## src/rtl/layer3_buf_ctrl.sv

```systemverilog
`timescale 1ns / 1ps
// Circular-FIFO controller for the layer3 dual-port buffer SRAM: port A writes, port B reads.
// The 1-cycle SRAM read latency is hidden behind a 2-entry output queue.
module layer3_buf_ctrl #(
    parameter int unsigned DEPTH = 208,
    parameter int unsigned AW    = 8,
    parameter int unsigned DW    = 128
) (
    input  logic          CK,
    input  logic          rst_n,
    input  logic          clr,
    input  logic          in_valid,
    output logic          in_ready,
    input  logic [DW-1:0] in_data,
    output logic          out_valid,
    input  logic          out_ready,
    output logic [DW-1:0] out_data,
    output logic [AW:0]   level,
    output logic          WEAN,
    output logic          WEBN,
    output logic          OEA,
    output logic          OEB,
    output logic [AW-1:0] A,
    output logic [AW-1:0] B,
    output logic [DW-1:0] DIA,
    output logic [DW-1:0] DIB,
    input  logic [DW-1:0] DOB
);

    localparam logic [AW:0]   LevelFull = (AW + 1)'(DEPTH);
    localparam logic [AW-1:0] PtrLast   = AW'(DEPTH - 1);

    logic [AW-1:0] wr_ptr_q, wr_ptr_d;
    logic [AW-1:0] rd_ptr_q, rd_ptr_d;
    logic [AW:0]   level_q, level_d;
    logic          pend_q, pend_d;
    logic [1:0]    q_cnt_q, q_cnt_d;
    logic          q_head_q, q_head_d;
    logic          q_tail_q, q_tail_d;
    logic [DW-1:0] q_mem_q [2];
    logic [DW-1:0] q_mem_d [2];

    logic wr, rd, pop, push;

    function automatic logic [AW-1:0] ptr_inc(input logic [AW-1:0] p);
        return (p == PtrLast) ? '0 : p + AW'(1);
    endfunction

    always_comb begin
        out_valid = (q_cnt_q != 2'd0);
        in_ready  = rst_n && !clr && (level_q < LevelFull);
        wr        = in_valid && in_ready;
        pop       = out_valid && out_ready;
        // Issue only if the queue can still absorb the word once it lands next cycle.
        rd        = (level_q != '0) && !clr &&
                    (({1'b0, q_cnt_q} + {2'b00, pend_q}) < (3'd2 + {2'b00, pop}));
        push      = pend_q && !clr;
    end

    always_comb begin
        wr_ptr_d = wr_ptr_q;
        rd_ptr_d = rd_ptr_q;
        level_d  = level_q;
        pend_d   = pend_q;
        q_cnt_d  = q_cnt_q;
        q_head_d = q_head_q;
        q_tail_d = q_tail_q;
        q_mem_d  = q_mem_q;
        if (clr) begin
            wr_ptr_d = '0;
            rd_ptr_d = '0;
            level_d  = '0;
            pend_d   = 1'b0;
            q_cnt_d  = 2'd0;
            q_head_d = 1'b0;
            q_tail_d = 1'b0;
        end else begin
            if (wr) wr_ptr_d = ptr_inc(wr_ptr_q);
            if (rd) rd_ptr_d = ptr_inc(rd_ptr_q);
            level_d = level_q + (AW + 1)'(wr) - (AW + 1)'(rd);
            pend_d  = rd;
            if (push) begin
                q_mem_d[q_tail_q] = DOB;
                q_tail_d          = ~q_tail_q;
            end
            if (pop) q_head_d = ~q_head_q;
            q_cnt_d = q_cnt_q + {1'b0, push} - {1'b0, pop};
        end
    end

    always_ff @(posedge CK or negedge rst_n) begin
        if (!rst_n) begin
            wr_ptr_q   <= '0;
            rd_ptr_q   <= '0;
            level_q    <= '0;
            pend_q     <= 1'b0;
            q_cnt_q    <= 2'd0;
            q_head_q   <= 1'b0;
            q_tail_q   <= 1'b0;
            q_mem_q[0] <= '0;
            q_mem_q[1] <= '0;
        end else begin
            wr_ptr_q   <= wr_ptr_d;
            rd_ptr_q   <= rd_ptr_d;
            level_q    <= level_d;
            pend_q     <= pend_d;
            q_cnt_q    <= q_cnt_d;
            q_head_q   <= q_head_d;
            q_tail_q   <= q_tail_d;
            q_mem_q[0] <= q_mem_d[0];
            q_mem_q[1] <= q_mem_d[1];
        end
    end

    always_comb begin
        WEAN     = !wr;
        WEBN     = 1'b1;
        OEA      = 1'b0;
        OEB      = rd;
        A        = wr_ptr_q;
        B        = rd_ptr_q;
        // Gated so the write bus sits at zero whenever no write is issued.
        DIA      = wr ? in_data : '0;
        DIB      = '0;
        out_data = q_mem_q[q_head_q];
        level    = level_q;
    end

endmodule

```

## config.mk

```make
export PLATFORM = ihp-sg13g2
export DESIGN_NAME = layer3_buf_ctrl
export DESIGN_NICKNAME = d
export VERILOG_FILES = /design/src/rtl/layer3_buf_ctrl.sv
export SDC_FILE = /design/constraint.sdc
export NUM_CORES = 1
export LEC_CHECK = 0
export BUFFER_PORTS_ARGS = -buffer_cell sg13g2_buf_2
export CAP_MARGIN = 10
export CELL_PAD_IN_SITES_DETAIL_PLACEMENT = 1
export CELL_PAD_IN_SITES_GLOBAL_PLACEMENT = 2
export CORE_MARGIN = 20
export CORE_UTILIZATION = 35
export CTS_BUF_LIST = sg13g2_buf_16
export CTS_CLUSTER_SIZE = 6
export DETAILED_ROUTE_END_ITERATION = 10
export GPL_TIMING_DRIVEN = 0
export PLACE_DENSITY_LB_ADDON = 0.1
export SLEW_MARGIN = 20
export SYNTH_ARGS = -nofsm -noshare
export SYNTH_HDL_FRONTEND = slang
export SYNTH_SLANG_ARGS = --single-unit
```

## constraint.sdc

```tcl
create_clock -name CK -period 3.2 [get_ports CK]
set_clock_uncertainty 0.1 [all_clocks]
set_input_delay 0.64 -clock CK [delete_from_list [all_inputs] [get_ports CK]]
set_output_delay 0.64 -clock CK [all_outputs]
set_load 0.05 [all_outputs]
```

## ihp-sg13g2_excerpts/config.mk

```make
# From ihp-sg13g2/config.mk (excerpt)
# The design's config.mk overrides what is set with ?=.
export DONT_USE_CELLS += \
sg13g2_lgcp_1 \
sg13g2_sighold \
sg13g2_slgcp_1 \
sg13g2_dfrbp_2
export IO_PLACER_V ?= Metal2
export IO_PLACER_H ?= Metal3
export CORE_MARGIN ?= 17.5
export PLACE_DENSITY ?= 0.65
export MIN_ROUTING_LAYER    ?= Metal2
export MAX_ROUTING_LAYER    ?= Metal5
```

## ihp-sg13g2_excerpts/tech.lef

```lef
# From ihp-sg13g2/lef/sg13g2_tech.lef (excerpt)
LAYER Metal2
  TYPE ROUTING ;
  DIRECTION VERTICAL ;
  PITCH 0.48 ;
  WIDTH 0.20 ;
END Metal2
LAYER Metal3
  TYPE ROUTING ;
  DIRECTION HORIZONTAL ;
  PITCH 0.42 ;
  WIDTH 0.20 ;
END Metal3
LAYER Metal4
  TYPE ROUTING ;
  DIRECTION VERTICAL ;
  PITCH 0.48 ;
  WIDTH 0.20 ;
END Metal4
LAYER Metal5
  TYPE ROUTING ;
  DIRECTION HORIZONTAL ;
  PITCH 0.42 ;
  WIDTH 0.20 ;
END Metal5
# From ihp-sg13g2/lef/sg13g2_stdcell.lef (excerpt)
SITE CoreSite
  CLASS CORE ;
  SIZE 0.48 BY 3.78 ;
END CoreSite
```

## ihp-sg13g2_excerpts/setRC.tcl

```tcl
# From ihp-sg13g2/setRC.tcl (excerpt)
# kohm/um and pF/um, for estimates until the routed wires are extracted.
set_layer_rc -layer Metal2 -resistance 2.53519E-03 -capacitance 1.69121E-04
set_layer_rc -layer Metal3 -resistance 1.54329E-03 -capacitance 1.82832E-04
set_layer_rc -layer Metal4 -resistance 6.31424E-04 -capacitance 1.66454E-04
set_layer_rc -layer Metal5 -resistance 6.84051E-04 -capacitance 8.57431E-05
set_wire_rc -signal -resistance 2.07259E-03 -capacitance 1.73072E-04
set_wire_rc -clock -resistance 2.48603E-03 -capacitance 1.44812E-04
```

## ihp-sg13g2_excerpts/cells.lib

```liberty
/* Excerpt of the cell library that the flow read, with its values unchanged. It holds, for a
   selection of cell families, the type with the most instances after synthesis. Some cells of the
   worst setup path after layout are included. Delay tables are given for some arcs of that path.
   Everything else is left out. */
/* ihp-sg13g2/lib/sg13g2_stdcell_typ_1p20V_25C.lib */
library (sg13g2_stdcell_typ_1p20V_25C) {
  delay_model : table_lookup;
  capacitive_load_unit (1,pf);
  leakage_power_unit : "1pW";
  time_unit : "1ns";
  voltage_unit : "1V";
  input_threshold_pct_fall : 50;
  input_threshold_pct_rise : 50;
  nom_temperature : 25;
  nom_voltage : 1.2;
  output_threshold_pct_fall : 50;
  output_threshold_pct_rise : 50;
  slew_lower_threshold_pct_fall : 20;
  slew_lower_threshold_pct_rise : 20;
  slew_upper_threshold_pct_fall : 80;
  slew_upper_threshold_pct_rise : 80;
  operating_conditions (sg13g2_stdcell_typ_1p20V_25C) {
    process : 1;
    temperature : 25;
    voltage : 1.2;
  }
  lu_table_template (TIMING_DELAY_7x7ds1) {
    variable_1 : input_net_transition;
    variable_2 : total_output_net_capacitance;
  }
  cell (sg13g2_and2_1) {
    area : 9.072;
    pin (X) {
      direction : "output";
      function : "(A*B)";
      timing () {
        related_pin : "B";
        timing_sense : positive_unate;
        timing_type : combinational;
        cell_rise (TIMING_DELAY_7x7ds1) {
          index_1 ("0.0186, 0.0966, 0.174, 0.3294, 0.6408, 1.263, 2.5074");
          index_2 ("0.001, 0.0234, 0.039, 0.0648, 0.108, 0.18, 0.3");
          values ( \
            "0.0708644, 0.139707, 0.183297, 0.254913, 0.374553, 0.573992, 0.906072", \
            "0.101782, 0.171414, 0.21506, 0.286705, 0.406499, 0.60576, 0.938076", \
            "0.12286, 0.19369, 0.237393, 0.309169, 0.428788, 0.628273, 0.960245", \
            "0.153264, 0.226618, 0.270243, 0.341977, 0.461873, 0.661303, 0.993491", \
            "0.194895, 0.275986, 0.319144, 0.390797, 0.510158, 0.709518, 1.04161", \
            "0.249501, 0.343695, 0.388548, 0.460117, 0.57928, 0.778562, 1.11102", \
            "0.321032, 0.436225, 0.485923, 0.559083, 0.679413, 0.879465, 1.2122" \
          );
        }
      }
    }
    pin (A) {
      direction : "input";
      capacitance : 0.00254256;
      rise_capacitance : 0.00254437;
      fall_capacitance : 0.00254074;
    }
    pin (B) {
      direction : "input";
      capacitance : 0.00253612;
      rise_capacitance : 0.0025895;
      fall_capacitance : 0.00248274;
    }
  }
  cell (sg13g2_buf_1) {
    area : 7.2576;
    cell_leakage_power : 110.317;
    pin (X) {
      direction : "output";
      function : "A";
    }
    pin (A) {
      direction : "input";
      capacitance : 0.00226339;
      rise_capacitance : 0.00229273;
      fall_capacitance : 0.00223405;
    }
  }
  cell (sg13g2_dfrbpq_1) {
    area : 48.9888;
    cell_leakage_power : 510.516;
    pin (Q) {
      direction : "output";
      function : "IQ";
    }
    pin (CLK) {
      direction : "input";
      capacitance : 0.00276968;
      rise_capacitance : 0.00296935;
      fall_capacitance : 0.00253673;
    }
    pin (D) {
      direction : "input";
      capacitance : 0.00141962;
      rise_capacitance : 0.00140953;
      fall_capacitance : 0.00142972;
    }
    pin (RESET_B) {
      direction : "input";
      capacitance : 0.00508666;
      rise_capacitance : 0.00509659;
      fall_capacitance : 0.00507838;
    }
    ff (IQ,IQN) {
      clear : "RESET_B'";
      clocked_on : "CLK";
      next_state : "D";
    }
  }
  cell (sg13g2_mux2_1) {
    area : 18.144;
    cell_leakage_power : 246.339;
    pin (X) {
      direction : "output";
      function : "(!S*A0)+(S*A1)";
    }
    pin (A0) {
      direction : "input";
      capacitance : 0.00278055;
      rise_capacitance : 0.00282301;
      fall_capacitance : 0.00273808;
    }
    pin (A1) {
      direction : "input";
      capacitance : 0.00288461;
      rise_capacitance : 0.0029269;
      fall_capacitance : 0.00284232;
    }
    pin (S) {
      direction : "input";
      capacitance : 0.00505031;
      rise_capacitance : 0.00509659;
      fall_capacitance : 0.00500403;
    }
  }
  cell (sg13g2_nand3_1) {
    area : 9.072;
    pin (Y) {
      direction : "output";
      function : "!(A*B*C)";
      timing () {
        related_pin : "B";
        timing_sense : negative_unate;
        timing_type : combinational;
        cell_fall (TIMING_DELAY_7x7ds1) {
          index_1 ("0.0186, 0.0966, 0.174, 0.3294, 0.6408, 1.263, 2.5074");
          index_2 ("0.001, 0.0234, 0.039, 0.0648, 0.108, 0.18, 0.3");
          values ( \
            "0.0533148, 0.188643, 0.281644, 0.435409, 0.692412, 1.12095, 1.83511", \
            "0.0793009, 0.223065, 0.316535, 0.470481, 0.727995, 1.15692, 1.87092", \
            "0.0964369, 0.254611, 0.349713, 0.504202, 0.761771, 1.19054, 1.9057", \
            "0.119542, 0.308527, 0.411013, 0.569884, 0.82877, 1.25777, 1.97299", \
            "0.151558, 0.395689, 0.514605, 0.689952, 0.960926, 1.39386, 2.10871", \
            "0.19783, 0.52577, 0.675432, 0.886294, 1.19177, 1.65365, 2.38264", \
            "0.268195, 0.709684, 0.911292, 1.18024, 1.55747, 2.09096, 2.88425" \
          );
        }
      }
    }
    pin (A) {
      direction : "input";
      capacitance : 0.00287977;
      rise_capacitance : 0.00291574;
      fall_capacitance : 0.0028438;
    }
    pin (B) {
      direction : "input";
      capacitance : 0.00300949;
      rise_capacitance : 0.00311491;
      fall_capacitance : 0.00290407;
    }
    pin (C) {
      direction : "input";
      capacitance : 0.00297917;
      rise_capacitance : 0.00310025;
      fall_capacitance : 0.00285809;
    }
  }
}
```

The excerpt's cells in the synthesized netlist
cells by type
  cell              count  total area (µm²)
  mux2_1            391    7094.3
  dfrbpq_1          286    14010.8
  buf_1             155    1124.9
  and2_1            136    1233.8
  nand3_1           13     117.9
  other types (30)  194    2077.2
  all cells         1175   25659.0

Cell delays on the worst setup path of the routed design
With extracted wires. A load is pins plus wire; the timer also models wire resistance, so a delay can differ from the table's value at that load.

start of the path
  path type = input to output
  input arrival = 0.6400 ns

arc by arc
  cell     pins  edge in and out  input wire delay (ns)  input slew (ns)  fanout  load (pF)  arc delay (ns)  output arrival (ns)
  buf_2    A->X  rise->rise       0.0001                 0.0001           8       0.0710     0.1486          0.7886
  buf_2    A->X  rise->rise       0.0012                 0.1509           4       0.0286     0.1538          0.9436
  buf_2    A->X  rise->rise       0.0002                 0.0704           8       0.0471     0.1518          1.0957
  nand3_1  B->Y  rise->fall       0.0008                 0.1029           2       0.0098     0.1379          1.2344
  nor2_1   B->Y  fall->rise       0.0001                 0.1074           1       0.0039     0.0789          1.3134
  buf_2    A->X  rise->rise       0.0000                 0.0652           5       0.0481     0.1504          1.4638
  buf_8    A->X  rise->rise       0.0018                 0.1049           3       0.0389     0.1109          1.5766
  buf_4    A->X  rise->rise       0.0007                 0.0352           8       0.0860     0.1476          1.7250
  buf_8    A->X  rise->rise       0.0032                 0.1008           3       0.0167     0.1012          1.8293
  buf_1    A->X  rise->rise       0.0000                 0.0255           8       0.0339     0.1473          1.9767
  and2_1   B->X  rise->rise       0.0006                 0.1437           1       0.0046     0.1259          2.1032
  buf_2    A->X  rise->rise       0.0000                 0.0344           1       0.0736     0.1694          2.2726

at the end point
  data arrival time = 2.2762 ns
  data required time = 2.4600 ns
  path slack = 0.1838 ns

==> flow_summary_export.csv <==
group,metric,value,unit
run_status,status,"finished, final reports clean",
global_routing,gr-total-overflow,0,
timing,maxSlewHeadroom,0.860,
setup_path,slowest_delay,0.17,ns
die,rows,70,
die,tapCellCount,0,
placement,dp_cells,1962,
setup_path,crit_path_end,"DIA[48]",
yosys,seq_area_frac_synth,0.546,
global_routing,grtUsageTotal,0.105,
setup_path,r2r_slack,1.40,ns
layout,drive_above_1_share,0.331,
layout,final_cell_area,0.0350,mm2
setup_path,r2r_cells,8,
layout,final_nets,2281,
cts,cts.clk_slew.worst_paths,0.02,ns
route,wl_metal3,37900,um
setup_path,crit_fanout,8,
yosys,ys_seq_elements,286,
setup_path,crit_path_start,"rst_n",
setup_path,worstSetupStartpointType,"input port",
placement,port_buffers,545,
die,ios,676,
setup_path,crit_chain,"buf_2, buf_2, buf_2, nand3_1, nor2_1, buf_2, buf_8, buf_4, buf_8, buf_1, and2_1, buf_2",
global_routing,grt_pass1_wl,112000,um
setup_path,worstPathRequired,2.46,ns
global_routing,grt_max_degree,9,
min_path,hold_path_class,"flop to flop",
setup_path,crit_type,"input port to output pin",
cts,cts_root_buf,"buf_16",
yosys,yosys.area_share.simple,0.0833,
timing,final.min_clock_period,3.02,ns
power,ir_drop,0.00637,V
timing,fmax,332,MHz
layout,final_common_cell,"buf_2",
layout,layout_common_cells,"buf_2, mux2_1, dfrbpq_1, buf_1, and2_1",
yosys,synth_cell_type_count,35,
route,wl_metal4,553,um
timing,hold_ws,0.214,ns
power,power_density,504,mW/mm2
die,die_h,311,um
power,leakage,2380,nW
layout,area_delta_synth_final,36.3,%
route,routed_wl,79400,um
route,drtAntennaViolNets,0,
setup_path,r2r_start,"pend_q",
yosys,synth-compound-area-share,0.0120,
power,p_int,12.3,mW
placement,detailed_place.area,0.0324,mm2
yosys,synth_mux_area_frac,0.276,
power,p_total,17.6,mW
die,start_util,0.359,
route,vias,11000,
timing,rsz0062_at_grt,"false",
route,first_pass_iters,4,
timing,setup_tns,0,ns
timing,worst_pin_slew,0.351,ns
global_routing,grt_pass1_vias,12700,
setup_path,critPathArrivalTime,2.28,ns
route,wl_metal2,40800,um
yosys,synth_cells,1175,
yosys,ys_warn_count,1,
placement,gp_congestion,0.648,
cts,numCtsBuffers,57,
yosys,syn_area_per_cell,21.8,um2
die,core-area,0.0715,mm2
setup_path,cpMaxStageDelayCell,"buf_2",
power,power_frac_seq,0.436,
cts,tritoncts,"done",
setup_path,critPathCaptureType,"output pin",
power,switching_share,0.302,
setup_path,crit_top_cell,"buf_2",
power,p_sw,5.32,mW
cts,cts_max_path_buffers,3,
layout,instances_no_fill,2020,
yosys,synth_comb_area_leader,"multiplexers",
timing,slew_viol_final,0,
route,drc,0,
cts,cts_hold_buf,0,
setup_path,rr_endpoint,"q_mem_q[194]",
cts,clkLatencyLatePin,0.27,ns
route,drt_iter0_markers,409,
timing,final-setup-viol-count,0,
route,viasPerCell,5.45,
power,clkPwrFrac,0.214,
timing,drv_fanout,0,
cts,htree_levels,3,
yosys,synth_xor_area_frac,0.00735,
flow_run,drv_cap,0,
placement,dp_hpwl,67000,um
timing,hold_violations,0,
route,wire_per_inst,39.3,um
die,die-area,0.0966,mm2
die,die_w,311,um
yosys,syn-cell-area,0.0257,mm2
timing,post-route-period-util,0.943,
cts,numClockSinks,286,
global_routing,antenna_found_initial,2,
power,power.share.combinational,0.350,
## state kept, by name, summed over array words and instances, names as in the netlist
register and flops:
A 8, B 8, level 9, pend_q 1
q_cnt_q 2, q_head_q 1, q_mem_q 256, q_tail_q 1
## cells by family after synthesis
kind of cell,Yosys count
DFF,286
buffers and inverters,220
muxes,391
other,2
and+or+nand+nor,232
AOI/OAI and AO/OA,31
xor gates and xnor gates,13
## layout make-up
| type | count | area (um2) |
|---|---|---|
| Sequential cell | 286 | 14000 |
| Timing Repair Buffer | 658 | 5780 |
| Clock inverter | 1 | 7.26 |
| Fill cell | 4641 | 36500 |
| Antenna cell | 1 | 5.44 |
| Inverter | 10 | 56.2 |
| Tie cell | 130 | 943 |
| Clock buffer | 57 | 2590 |
| Buffer | 210 | 1850 |
| Multi-Input combinational cell | 667 | 9730 |
## cell usage after synthesis
cell type	count	area, um2
mux2_1	391	7090
dfrbpq_1	286	14000
buf_1	155	1120
and2_1	136	1230
buf_2	37	336
nor2_1	31	225
buf_8	14	330
nand3_1	13	118
a21oi_1	12	109
inv_1	9	49.0
nor3_1	9	81.6
o21ai_1	9	81.6
nand4_1	8	87.1
xor2_1	8	116
a22oi_1	7	75.9
nor2b_1	7	63.5
and4_1	6	87.1
nand2_1	6	43.5
xnor2_1	5	72.6
and3_1	4	50.8
buf_4	4	58.1
nor4_1	3	32.7
a221oi_1	2	29.0
or2_1	2	18.1
a21o_1	1	12.7
and3_2	1	12.7
inv_2	1	7.26
nand2b_1	1	9.07
nand2b_2	1	14.5
nand3b_1	1	12.7
nor4_2	1	21.8
or2_2	1	10.9
or4_1	1	14.5
tiehi	1	7.26
tielo	1	7.26
## per-stage QoR
stage                      util  worst slack, ns
after global placement    0.441            -2.57
final                     0.489            0.184
after detailed placement  0.453           -0.621
after global routing      0.489           0.0151
after floorplan               -            0.984
after CTS                 0.489           0.0209
## critical path, delay by kind of cell
family                 cells  cell delay (ns)
buffers and inverters      9             1.28
AND/OR/NAND/NOR            3             0.35
## per-layer routing
layer   vias up  share of wire  global-route usage
Metal1     5720              -                   -
Metal2     5210           0.51               0.243
Metal3       75           0.48               0.180
Metal4        8         0.0070            0.000877
Metal5        -         0.0017            0.000458
## what timing repair did
| item | in CTS | in global routing |
|---|---|---|
| resized for setup | 3 | 3 |
| hold endpoints to repair | 0 | 0 |
| setup endpoints to repair | 119 | 64 |
| pin swaps | 1 | 0 |
| setup buffers | 1 | 0 |
## power groups by stage
stage	logic [mW]	registers (mW)	clock network (mW)
finish	6.17	7.69	3.77
global route	6.58	7.82	3.94
CTS	6.26	7.70	3.80
detailed placement	6.22	7.72	0
global placement	6.09	7.74	0
floorplan	4.36	7.63	0
## worst min-delay path by stage
stage / startpoint / endpoint / slack, ns / cells after the start
after floorplan: q_mem_q[128] / q_mem_q[128] / 0.20 / 1
after global placement: q_mem_q[246] / q_mem_q[246] / 0.21 / 1
after detailed placement: q_mem_q[244] / q_mem_q[244] / 0.21 / 1
after CTS: q_mem_q[139] / q_mem_q[139] / 0.22 / 1
after global routing: q_mem_q[52] / q_mem_q[52] / 0.22 / 1
final: q_mem_q[89] / q_mem_q[89] / 0.21 / 1
(Power assumes the default switching activity.)
